### src/rtl/logic_issue_rv32i.sv
// Issue stage for the RV32I XOR/OR/AND gate unit: decode, operand select and a
// two-entry valid/ready skid buffer feeding the unit's in1/in2/type inputs.
module logic_issue_rv32i #(
    parameter logic [2:0] ILLEGAL_TYPE = 3'b011,
    parameter int         CNT_W        = 16
) (
    input  logic             clk,
    input  logic             rst,
    input  logic             flush,
    input  logic             in_valid,
    output logic             in_ready,
    input  logic [31:0]      instr,
    input  logic [31:0]      rs1_data,
    input  logic [31:0]      rs2_data,
    output logic             out_valid,
    input  logic             out_ready,
    output logic [31:0]      op_in1,
    output logic [31:0]      op_in2,
    output logic [2:0]       op_type,
    output logic [4:0]       op_rd,
    output logic             op_illegal,
    output logic [CNT_W-1:0] issued_cnt
);

    typedef struct packed {
        logic [31:0] in1;
        logic [31:0] in2;
        logic [2:0]  typ;
        logic [4:0]  rd;
        logic        ill;
    } entry_t;

    typedef enum logic [1:0] {
        EMPTY = 2'd0,
        BUSY  = 2'd1,
        FULL  = 2'd2
    } state_t;

    state_t           state_q, state_d;
    entry_t           m_q, s_q;
    entry_t           dec_e;
    logic [CNT_W-1:0] cnt_q, cnt_d;
    logic             load_m, load_s, m_from_s;
    logic             accept, consume;

    logic [6:0] opcode;
    logic [2:0] funct3;
    logic [6:0] funct7;
    logic       is_r, is_i, f3_ok;
    logic [2:0] f3_type;
    logic       unused_rs1_field;

    assign opcode           = instr[6:0];
    assign funct3           = instr[14:12];
    assign funct7           = instr[31:25];
    assign unused_rs1_field = ^instr[19:15];

    assign is_r = (opcode == 7'b0110011) && (funct7 == 7'b0000000);
    assign is_i = (opcode == 7'b0010011);

    always_comb begin
        f3_ok   = 1'b1;
        f3_type = ILLEGAL_TYPE;
        unique case (funct3)
            3'b100:  f3_type = 3'b000;
            3'b110:  f3_type = 3'b001;
            3'b111:  f3_type = 3'b010;
            default: f3_ok   = 1'b0;
        endcase
    end

    // Operands are captured even for illegal entries; imm only for OP-IMM.
    always_comb begin
        dec_e     = '0;
        dec_e.in1 = rs1_data;
        dec_e.in2 = is_i ? {{20{instr[31]}}, instr[31:20]} : rs2_data;
        dec_e.rd  = instr[11:7];
        if ((is_r || is_i) && f3_ok) begin
            dec_e.typ = f3_type;
            dec_e.ill = 1'b0;
        end else begin
            dec_e.typ = ILLEGAL_TYPE;
            dec_e.ill = 1'b1;
        end
    end

    // State register
    always_ff @(posedge clk) begin
        if (rst) begin
            state_q <= EMPTY;
        end else begin
            state_q <= state_d;
        end
    end

    // Output logic: handshakes depend on registered state only
    always_comb begin
        in_ready  = (state_q != FULL);
        out_valid = (state_q != EMPTY);
    end

    assign accept  = in_valid && in_ready && !flush;
    assign consume = out_valid && out_ready;

    // Next-state logic
    always_comb begin
        state_d  = state_q;
        load_m   = 1'b0;
        load_s   = 1'b0;
        m_from_s = 1'b0;
        if (flush) begin
            state_d = EMPTY;
        end else begin
            unique case (state_q)
                EMPTY: begin
                    if (accept) begin
                        state_d = BUSY;
                        load_m  = 1'b1;
                    end
                end
                BUSY: begin
                    if (accept && consume) begin
                        load_m = 1'b1;
                    end else if (accept) begin
                        state_d = FULL;
                        load_s  = 1'b1;
                    end else if (consume) begin
                        state_d = EMPTY;
                    end
                end
                FULL: begin
                    if (consume) begin
                        state_d  = BUSY;
                        m_from_s = 1'b1;
                    end
                end
                default: state_d = EMPTY;
            endcase
        end
    end

    always_ff @(posedge clk) begin
        if (rst) begin
            m_q <= '0;
            s_q <= '0;
        end else begin
            if (load_m) begin
                m_q <= dec_e;
            end else if (m_from_s) begin
                m_q <= s_q;
            end
            if (load_s) begin
                s_q <= dec_e;
            end
        end
    end

    // A consume in a flush cycle still counts
    always_comb begin
        cnt_d = cnt_q;
        if (consume) begin
            cnt_d = cnt_q + CNT_W'(1);
        end
    end

    always_ff @(posedge clk) begin
        if (rst) begin
            cnt_q <= '0;
        end else begin
            cnt_q <= cnt_d;
        end
    end

    assign op_in1     = m_q.in1;
    assign op_in2     = m_q.in2;
    assign op_type    = m_q.typ;
    assign op_rd      = m_q.rd;
    assign op_illegal = m_q.ill;
    assign issued_cnt = cnt_q;

endmodule

### config.mk
export PLATFORM = ihp-sg13g2
export DESIGN_NAME = logic_issue_rv32i
export DESIGN_NICKNAME = d
export VERILOG_FILES = /design/src/rtl/logic_issue_rv32i.sv
export SDC_FILE = /design/constraint.sdc
export NUM_CORES = 1
export LEC_CHECK = 0
export BUFFER_PORTS_ARGS = -buffer_cell sg13g2_buf_2
export CORE_MARGIN = 20
export CORE_UTILIZATION = 55
export CTS_CLUSTER_DIAMETER = 40
export DETAILED_ROUTE_END_ITERATION = 8
export PLACE_DENSITY = 0.82
export SETUP_SLACK_MARGIN = 0.3
export SLEW_MARGIN = 0
export SYNTH_ARGS = -nofsm -noshare
export SYNTH_HDL_FRONTEND = slang
export SYNTH_SLANG_ARGS = --single-unit
### constraint.sdc
create_clock -name clk -period 1.55 [get_ports clk]
set_clock_uncertainty 0.1 [all_clocks]
set_input_delay 0.465 -clock clk [delete_from_list [all_inputs] [get_ports clk]]
set_output_delay 0.465 -clock clk [all_outputs]
set_load 0.01 [all_outputs]
==> results of run 1 <==
-- power by group --
part           internal, mW  switching (mW)
sequential             5.85          0.0534
combinational         0.373           0.388
clock                  3.06            1.38
-- cell usage after synthesis --
library cell   instances
dlygate4sd1_1          1
mux2_1                 8
nand4_1                5
or2_1                  2
nand2b_2               1
nor2b_1                9
a221oi_1              58
nor3_2                 1
nand2b_1               2
nand3_1               67
and2_1                 3
nand2_2               10
buf_16                 2
o21ai_1               52
tiehi                  1
a22oi_1               37
nand3b_1              12
nand2_1              103
xnor2_1                6
nor4_2                 3
nor3_1                 8
nor2b_2                2
buf_8                 12
inv_1                 35
buf_4                 15
or3_1                  2
dfrbpq_1             162
nor4_1                 4
and3_1                11
buf_2                 29
a21oi_2               11
nor2_1                17
a21oi_1              106
buf_1                 28
and4_1                 1
tielo                  1
-- per-stage QoR --
stage / hold slack, ns / TNS, ns / total power [mW] / util [%]
after floorplan: 0.178 / 0 / 6.22 / -
after global placement: 0.182 / -1.65 / 6.53 / 71.0
after detailed placement: 0.186 / -4.31 / 6.54 / 71.0
after CTS: 0.149 / 0 / 11.0 / 78.1
after global routing: 0.142 / 0 / 11.4 / 82.7
final: 0.175 / 0 / 11.1 / 82.7
-- routing by layer --
layer | up-vias | share of wire (%)
Metal5 | - | 0.065
Metal4 | 5 | 5.5
Metal3 | 361 | 39
Metal2 | 3698 | 55
Metal1 | 3942 | -
-- worst reg2reg max path, stage by stage (launching register included) --
cell      delay (ns)
dfrbpq_2        0.18
buf_2           0.08
buf_2           0.10
nand2b_2        0.13
nor3_2          0.15
buf_2           0.13
buf_8           0.09
buf_16          0.08
buf_16          0.08
nand2_2         0.04
a21oi_1         0.08
-- sequential cells by signal (all words and copies together) (netlist names) --
name / flops
op_type: 2
op_in2: 32
issued_cnt: 16
state_q: 2
op_in1: 32
op_illegal: 1
op_rd: 5
s_q: 72
-- kinds of logic (layout without fill, tap and decap cells) --
family	Yosys count	after routing	share of synthesized area, %
buf+inv	122	462	8.63
simple gates	263	263	16.1
other cells	2	163	0.0992
compound gates	264	264	19.4
flops	162	162	54.2
xor+xnor	6	6	0.595
mux	8	8	0.992
-- area by class of cell --
class	instances	share of cell area (%)
Clock buffer	49	7.04
Clock inverter	2	0.0510
Inverter	35	0.901
Multi-Input combinational cell	541	26.6
Sequential cell	162	37.7
Tie cell	163	5.54
Timing Repair Buffer	376	22.2
-- placed cells by master, fill, tap and decap left out, types with 3 or more instances in the layout --
master,instances
nor4_2,5
buf_8,119
nor3_1,3
a21oi_2,24
buf_4,22
buf_1,83
xnor2_1,6
mux2_1,8
buf_2,182
inv_1,36
tiehi,162
nor2_1,16
a22oi_1,37
a21oi_1,93
nand2_1,76
nor3_2,6
nand3_1,67
o21ai_1,52
nand4_1,5
dfrbpq_1,96
nor2b_1,8
nand2_2,37
nand3b_1,12
nor2b_2,3
buf_16,19
and3_1,11
dfrbpq_2,66
a221oi_1,58
-- worst min-delay path by stage --
stage / to / cells past startpoint / slack [ns]
final: s_q[52] / 3 / 0.18
after global routing: s_q[70] / 3 / 0.14
after CTS: s_q[70] / 3 / 0.15
after detailed placement: s_q[61] / 2 / 0.19
after global placement: s_q[61] / 2 / 0.18
after floorplan: s_q[1] / 2 / 0.18
-- timing repair --
action | in CTS | in global routing
setup buffers | 15 | 37
hold buffers | 0 | 0
gates resized for setup | 45 | 131
pin swaps | 8 | 46
endpoints found under the setup margin | 96 | 233
hold endpoints to repair | 0 | 0
==> implementation parameters, run 1 <==
Parameter                              Value

Drt
  Average vias per placed instance    6.03
  Vias post-DR    around 8000
  Drt first-iter violations    roughly 530
  Metal4 layer wire length in the routed design    slightly above 2000 um
  Total detailed-routing wirelength    roughly 37000 um
  Number of search-and-repair iterations in the first detailed-routing pass    5
  Sum of routed wire segments on Metal2    20500 um
  Detail Route Antenna Nets    0
  Metal3 Wirelength    14400 um
  DRC violations left    0
  Detail-routed net length per standard cell    about 28 um

Setup path
  Critical path arrival    around 0.85 ns
  CP Class    register to output port
  R2r setup slk    around 0.19 ns
  Cell-by-cell trace of the critical path    buf_2 -> or2_1 -> buf_2
  Combined buffer and inverter count along the critical path    2
  Launch point of the worst reg-to-reg path    state_q[1]
  Depth of the critical timing path with buffers and inverters included    3
  Critical-path maximum fanout    2
  Cell type of the slowest stage on the worst timing path    dfrbpq_2
  Worst setup path start    state_q[1]
  Required arrival time at the worst endpoint    between 0.9 and 1 ns
  Worst r2r path cells    10
  Maximum single-stage delay on the critical path    0.18 ns
  CP Capture Point    out_valid
  Largest delay contributor family on the critical path    flip-flops
  Cell type with the highest occurrence count on the critical path    buf_2
  Kind of launch point of the worst setup path    register
  Reg-to-reg endpoint    s_q[46]
  Kind of capture point of the worst setup path    output port

Timing
  Fmax    between 0.7 and 0.8 GHz
  Setup repair after global routing missed its margin    yes
  Worst slew margin    91.6%
  Worst setup margin    ~0.13 ns
  Slew at the pin closest to its max-slew limit    approximately 0.21 ns
  Final period utilization    between 90% and 100%
  Final Setup Violations    0
  Max Slew Vio Count    0
  Final hold violations    0
  Pins over their fanout limit    1
  Final period demand of the worst path    approximately 1.4 ns

Global routing
  Global-route wire length before repair    just over 50000 um
  Metal2 Resource Use GR    between 20 and 30%
  Leftover overflow at the end of global routing    0
  Metal3 track demand over resource    ~16%
  Number of global-route vias before repair    around 7600
  GRT Metal4 Usage    less than 1%
  Initial antenna violation count    0
  Pin count of the biggest net entering global routing    17
  Global-route usage over all layers    roughly 11%
  Layer with the highest usage    Metal2

Yosys
  Number of instances in the synthesized netlist    827
  Cell types with the largest area share after synthesis    dfrbpq_1 54%, a21oi_1 6.6%, a221oi_1 5.8%
  Total of warnings raised by yosys    1
  Number of distinct standard cells referenced by the synthesized netlist    36
  Avg Synthesized Cell Area    about 18 um^2
  Top cell type's share of synthesized area    a little over half
  Register area share after synthesis    between 50% and 60%
  Yosys reg bits    roughly 160
  Post-Synthesis Cell Area    ~0.015 mm^2
  Post-synth top area cell    dfrbpq_1

Worst hold path
  Type of the most critical hold path    primary input to register
  Worst Hold Launch    rs1_data[11]

Run status
  Run status    finished with violations
  Violated checks    max-fanout violations

Floorplan
  Initial core utilization    between 50 and 60%
  Die Area    0.0413 mm^2
  Ports placed on the boundary    around 190
  Floorplan die height    approximately 200 um
  Cell Rows    42
  Core region area    0.0258 mm^2
  Die outline width    roughly 200 um
  Number of tap cells inserted    0

Placement
  Cells after DPL    between 1000 and 1500
  Half-perimeter wire length of the detailed placement result    around 26000 um
  Routability Congestion    ~0.55
  Pre-CTS WS    -0.125 ns
  DP Area    0.0184 mm^2
  Count of input and output buffers    185

Layout
  Non-Filler Cell Area, Final    0.0214 mm^2
  Antenna diode count    0
  Count of filler cells inserted in the layout    slightly above 900
  Layout Nets    1429
  Area taken by multi-input logic gates    ~0.0057 mm^2
  Proportion of layout cells with a drive suffix above 1    36.8%
  Layout-stage area growth over the synthesis result    45.9%
  Number of standard cells in the layout, taps in and fillers out    roughly 1300
  Reg area    about 0.008 mm^2

Power
  Static leakage    about 490 nW
  Total power density per cell area    520 mW/mm^2
  VDD IR max    between 6 and 7 mV

Clock network
  Buffer cell driving the clock tree root    buf_8
  Count of clock tree sinks    around 160
  CTS HTree Levels    5
  CTS clk-pin slew, worst paths    around 0.03 ns
  Clock tree from TritonCTS    built
  Max Root-Sink Buffers    3
  Insertion delay of the later-clocked pin in the worst-skew pair    about 0.37 ns
  Number of buffers added by the clock tree synthesis step    between 40 and 50

Run
  Max-cap viol count    0
(Power assumes the default switching activity.)
==> inputs of run 2 (changes only) <==
==> constraint.sdc (replaced) <==
create_clock -name clk -period 1.55 [get_ports clk]
set_clock_uncertainty 0.1 [all_clocks]
set_input_delay 0.0775 -clock clk [delete_from_list [all_inputs] [get_ports clk]]
set_output_delay 0.0775 -clock clk [all_outputs]
set_load 0.01 [all_outputs]
==> run 2 against run 1 <==
  * The flow still finishes with violations (max-fanout violations)
  * Via count up 5.0%
  * Worst setup slack better by 0.15 ns
  * Design area down 0.59%
  * Hold slack worse by 0.16 ns
  * Utilization down 0.49 points
==> implementation parameters, run 2 (synthesized netlist as in run 1, its figures left out) <==
Parameter                              Value

Timing
  Max Slew Vio Count    0
  Slew at the pin closest to its max-slew limit    between 0.2 and 0.25 ns
  Final period utilization    82.0%
  Final hold violations    0
  Pins over their fanout limit    1
  Worst slew margin    roughly 90%
  Fmax    a little under 0.8 GHz
  Post-route setup TNS    0 ns
  Final period demand of the worst path    1.27 ns
  Final Setup Violations    0
  Setup repair after global routing missed its margin    yes

Layout
  Proportion of layout cells with a drive suffix above 1    25.2%
  Top library cells by usage in the layout, fill and taps aside    225 x buf_2, 162 x tiehi, 158 x dfrbpq_1, 103 x nand2_1, 101 x a21oi_1
  Area taken by multi-input logic gates    roughly 0.0055 mm^2
  Commonest non-fill, non-tap cell in the layout    buf_2
  Antenna diode count    0
  Layout-stage area growth over the synthesis result    45.0%
  Register with the most flip-flops    s_q
  Count of filler cells inserted in the layout    894
  Layout Nets    roughly 1500
  Reg area    just under 0.008 mm^2
  Flip-flop count of the largest register after layout    72

Setup path
  Critical path arrival    roughly 1.4 ns
  CP Class    primary input to register
  R2r setup slk    0.28 ns
  Worst r2r path cells    5
  Kind of launch point of the worst setup path    primary input
  Launch point of the worst reg-to-reg path    state_q[0]
  Required arrival time at the worst endpoint    roughly 1.7 ns
  Reg-to-reg endpoint    issued_cnt[1]
  Critical-path maximum fanout    7
  Kind of capture point of the worst setup path    register

Floorplan
  Number of tap cells inserted    0
  Die outline width    between 200 and 250 um
  Die Area    0.0413 mm^2
  Core region area    between 0.02 and 0.03 mm^2
  Initial core utilization    56.7%
  Cell Rows    42
  Floorplan die height    203 um
  Ports placed on the boundary    about 190

Global routing
  Global-route usage over all layers    11.7%
  Pin count of the biggest net entering global routing    17
  Leftover overflow at the end of global routing    0
  Global-route wire length before repair    56100 um
  Initial antenna violation count    0
  Number of global-route vias before repair    between 7000 and 8000

Clock network
  Count of clock tree sinks    ~160
  Buffer cell driving the clock tree root    buf_8
  Clock tree from TritonCTS    built
  Max Root-Sink Buffers    3
  CTS HTree Levels    5
  Insertion delay of the later-clocked pin in the worst-skew pair    around 0.37 ns
  CTS clk-pin slew, worst paths    around 0.030 ns
  Number of buffers added by the clock tree synthesis step    49

Drt
  Number of search-and-repair iterations in the first detailed-routing pass    5
  Detail-routed net length per standard cell    27.5 um
  Vias post-DR    roughly 8400
  Average vias per placed instance    6.03
  DRC violations left    0
  Total detailed-routing wirelength    ~38000 um
  Detail Route Antenna Nets    0
  Drt first-iter violations    704

Run status
  Run status    finished with violations
  Violated checks    max-fanout violations

Run
  Max-cap viol count    0

Worst hold path
  Type of the most critical hold path    primary input to register
  Worst Hold Launch    flush
  Worst Hold Path EP    op_type[0]
  Cells on Worst Hold Path    5

Power
  Total power density per cell area    around 520 mW/mm^2
  Pwr Total    11.1 mW
  VDD IR max    ~10 mV
  Static leakage    482 nW

Placement
  Count of input and output buffers    around 190
  Routability Congestion    ~0.57
  Half-perimeter wire length of the detailed placement result    around 25000 um
## run 2: cell types whose count changed in the layout (fill, tap and decap cells not counted), sizes merged
cell         delta
dlygate4sd2     +1
dlygate4sd3    +92
buf            -26
## run 2: through the flow
stage               utilization, %  setup WS (ns)  hold slack, ns  cell area (um^2)  cells
floorplan                        -          0.369          0.0738             15800    988
global placement              67.5          0.191           0.154             17400   1213
detailed placement            67.5          0.132           0.156             17400   1213
CTS                           80.0          0.298         0.00463             20700   1370
global route                  82.2          0.226          0.0341             21200   1395
finish                        82.2          0.279          0.0183             21200   1395
## run 2: per-layer routing
layer   part of all wire [%]  track usage (%)  routed length, um
Metal2                    54             31.3              20900
Metal3                    40             16.8              15200
Metal4                   5.7            0.350               2200
Metal5                 0.086                0                 33
## run 2: timing repair
action,CTS,global route
setup buffers,11,27
endpoints found under the setup margin,139,128
hold buffers,95,0
gates cloned,0,0
resized for setup,17,76
endpoints found under the hold margin,148,0
pin swaps,5,27
## run 2: worst max-delay path by stage
| stage | startpoint | to | slack, ns | cells after the start |
|---|---|---|---|---|
| 6_report | instr[6] | s_q[13] | 0.28 | 8 |
| 3_5_place_dp | state_q[1] | op_in2[21] | 0.13 | 5 |
| 3_3_place_gp | state_q[1] | op_in2[19] | 0.19 | 6 |
| 5_1_grt | state_q[0] | op_in2[9] | 0.23 | 7 |
| 2_1_floorplan | state_q[1] | issued_cnt[15] | 0.37 | 7 |
| 4_1_cts | state_q[1] | in_ready | 0.30 | 5 |
## run 2: power breakdown
part	switching (mW)	total, mW	internal, mW
clock network	1.42	4.48	3.06
registers	0.0470	5.87	5.82
logic	0.398	0.782	0.384
total	1.86	11.1	9.27
## run 2: area by class of cell
| type | instances | share of cell area [%] |
|---|---|---|
| multi-input combinational | 541 | 25.9 |
| clock buffer | 49 | 7.09 |
| inverter | 35 | 0.923 |
| sequential | 162 | 37.4 |
| clock inverter | 2 | 0.0513 |
| tie | 163 | 5.57 |
| timing repair buffer | 443 | 23.1 |
## run 2: critical path, cell delays in order
cell and delay [ns]:
dlygate4sd3_1 0.36, buf_2 0.08, nor2b_2 0.11, buf_1 0.11, and3_1 0.13, dlygate4sd3_1 0.39, a21oi_2 0.06, a21oi_1 0.08
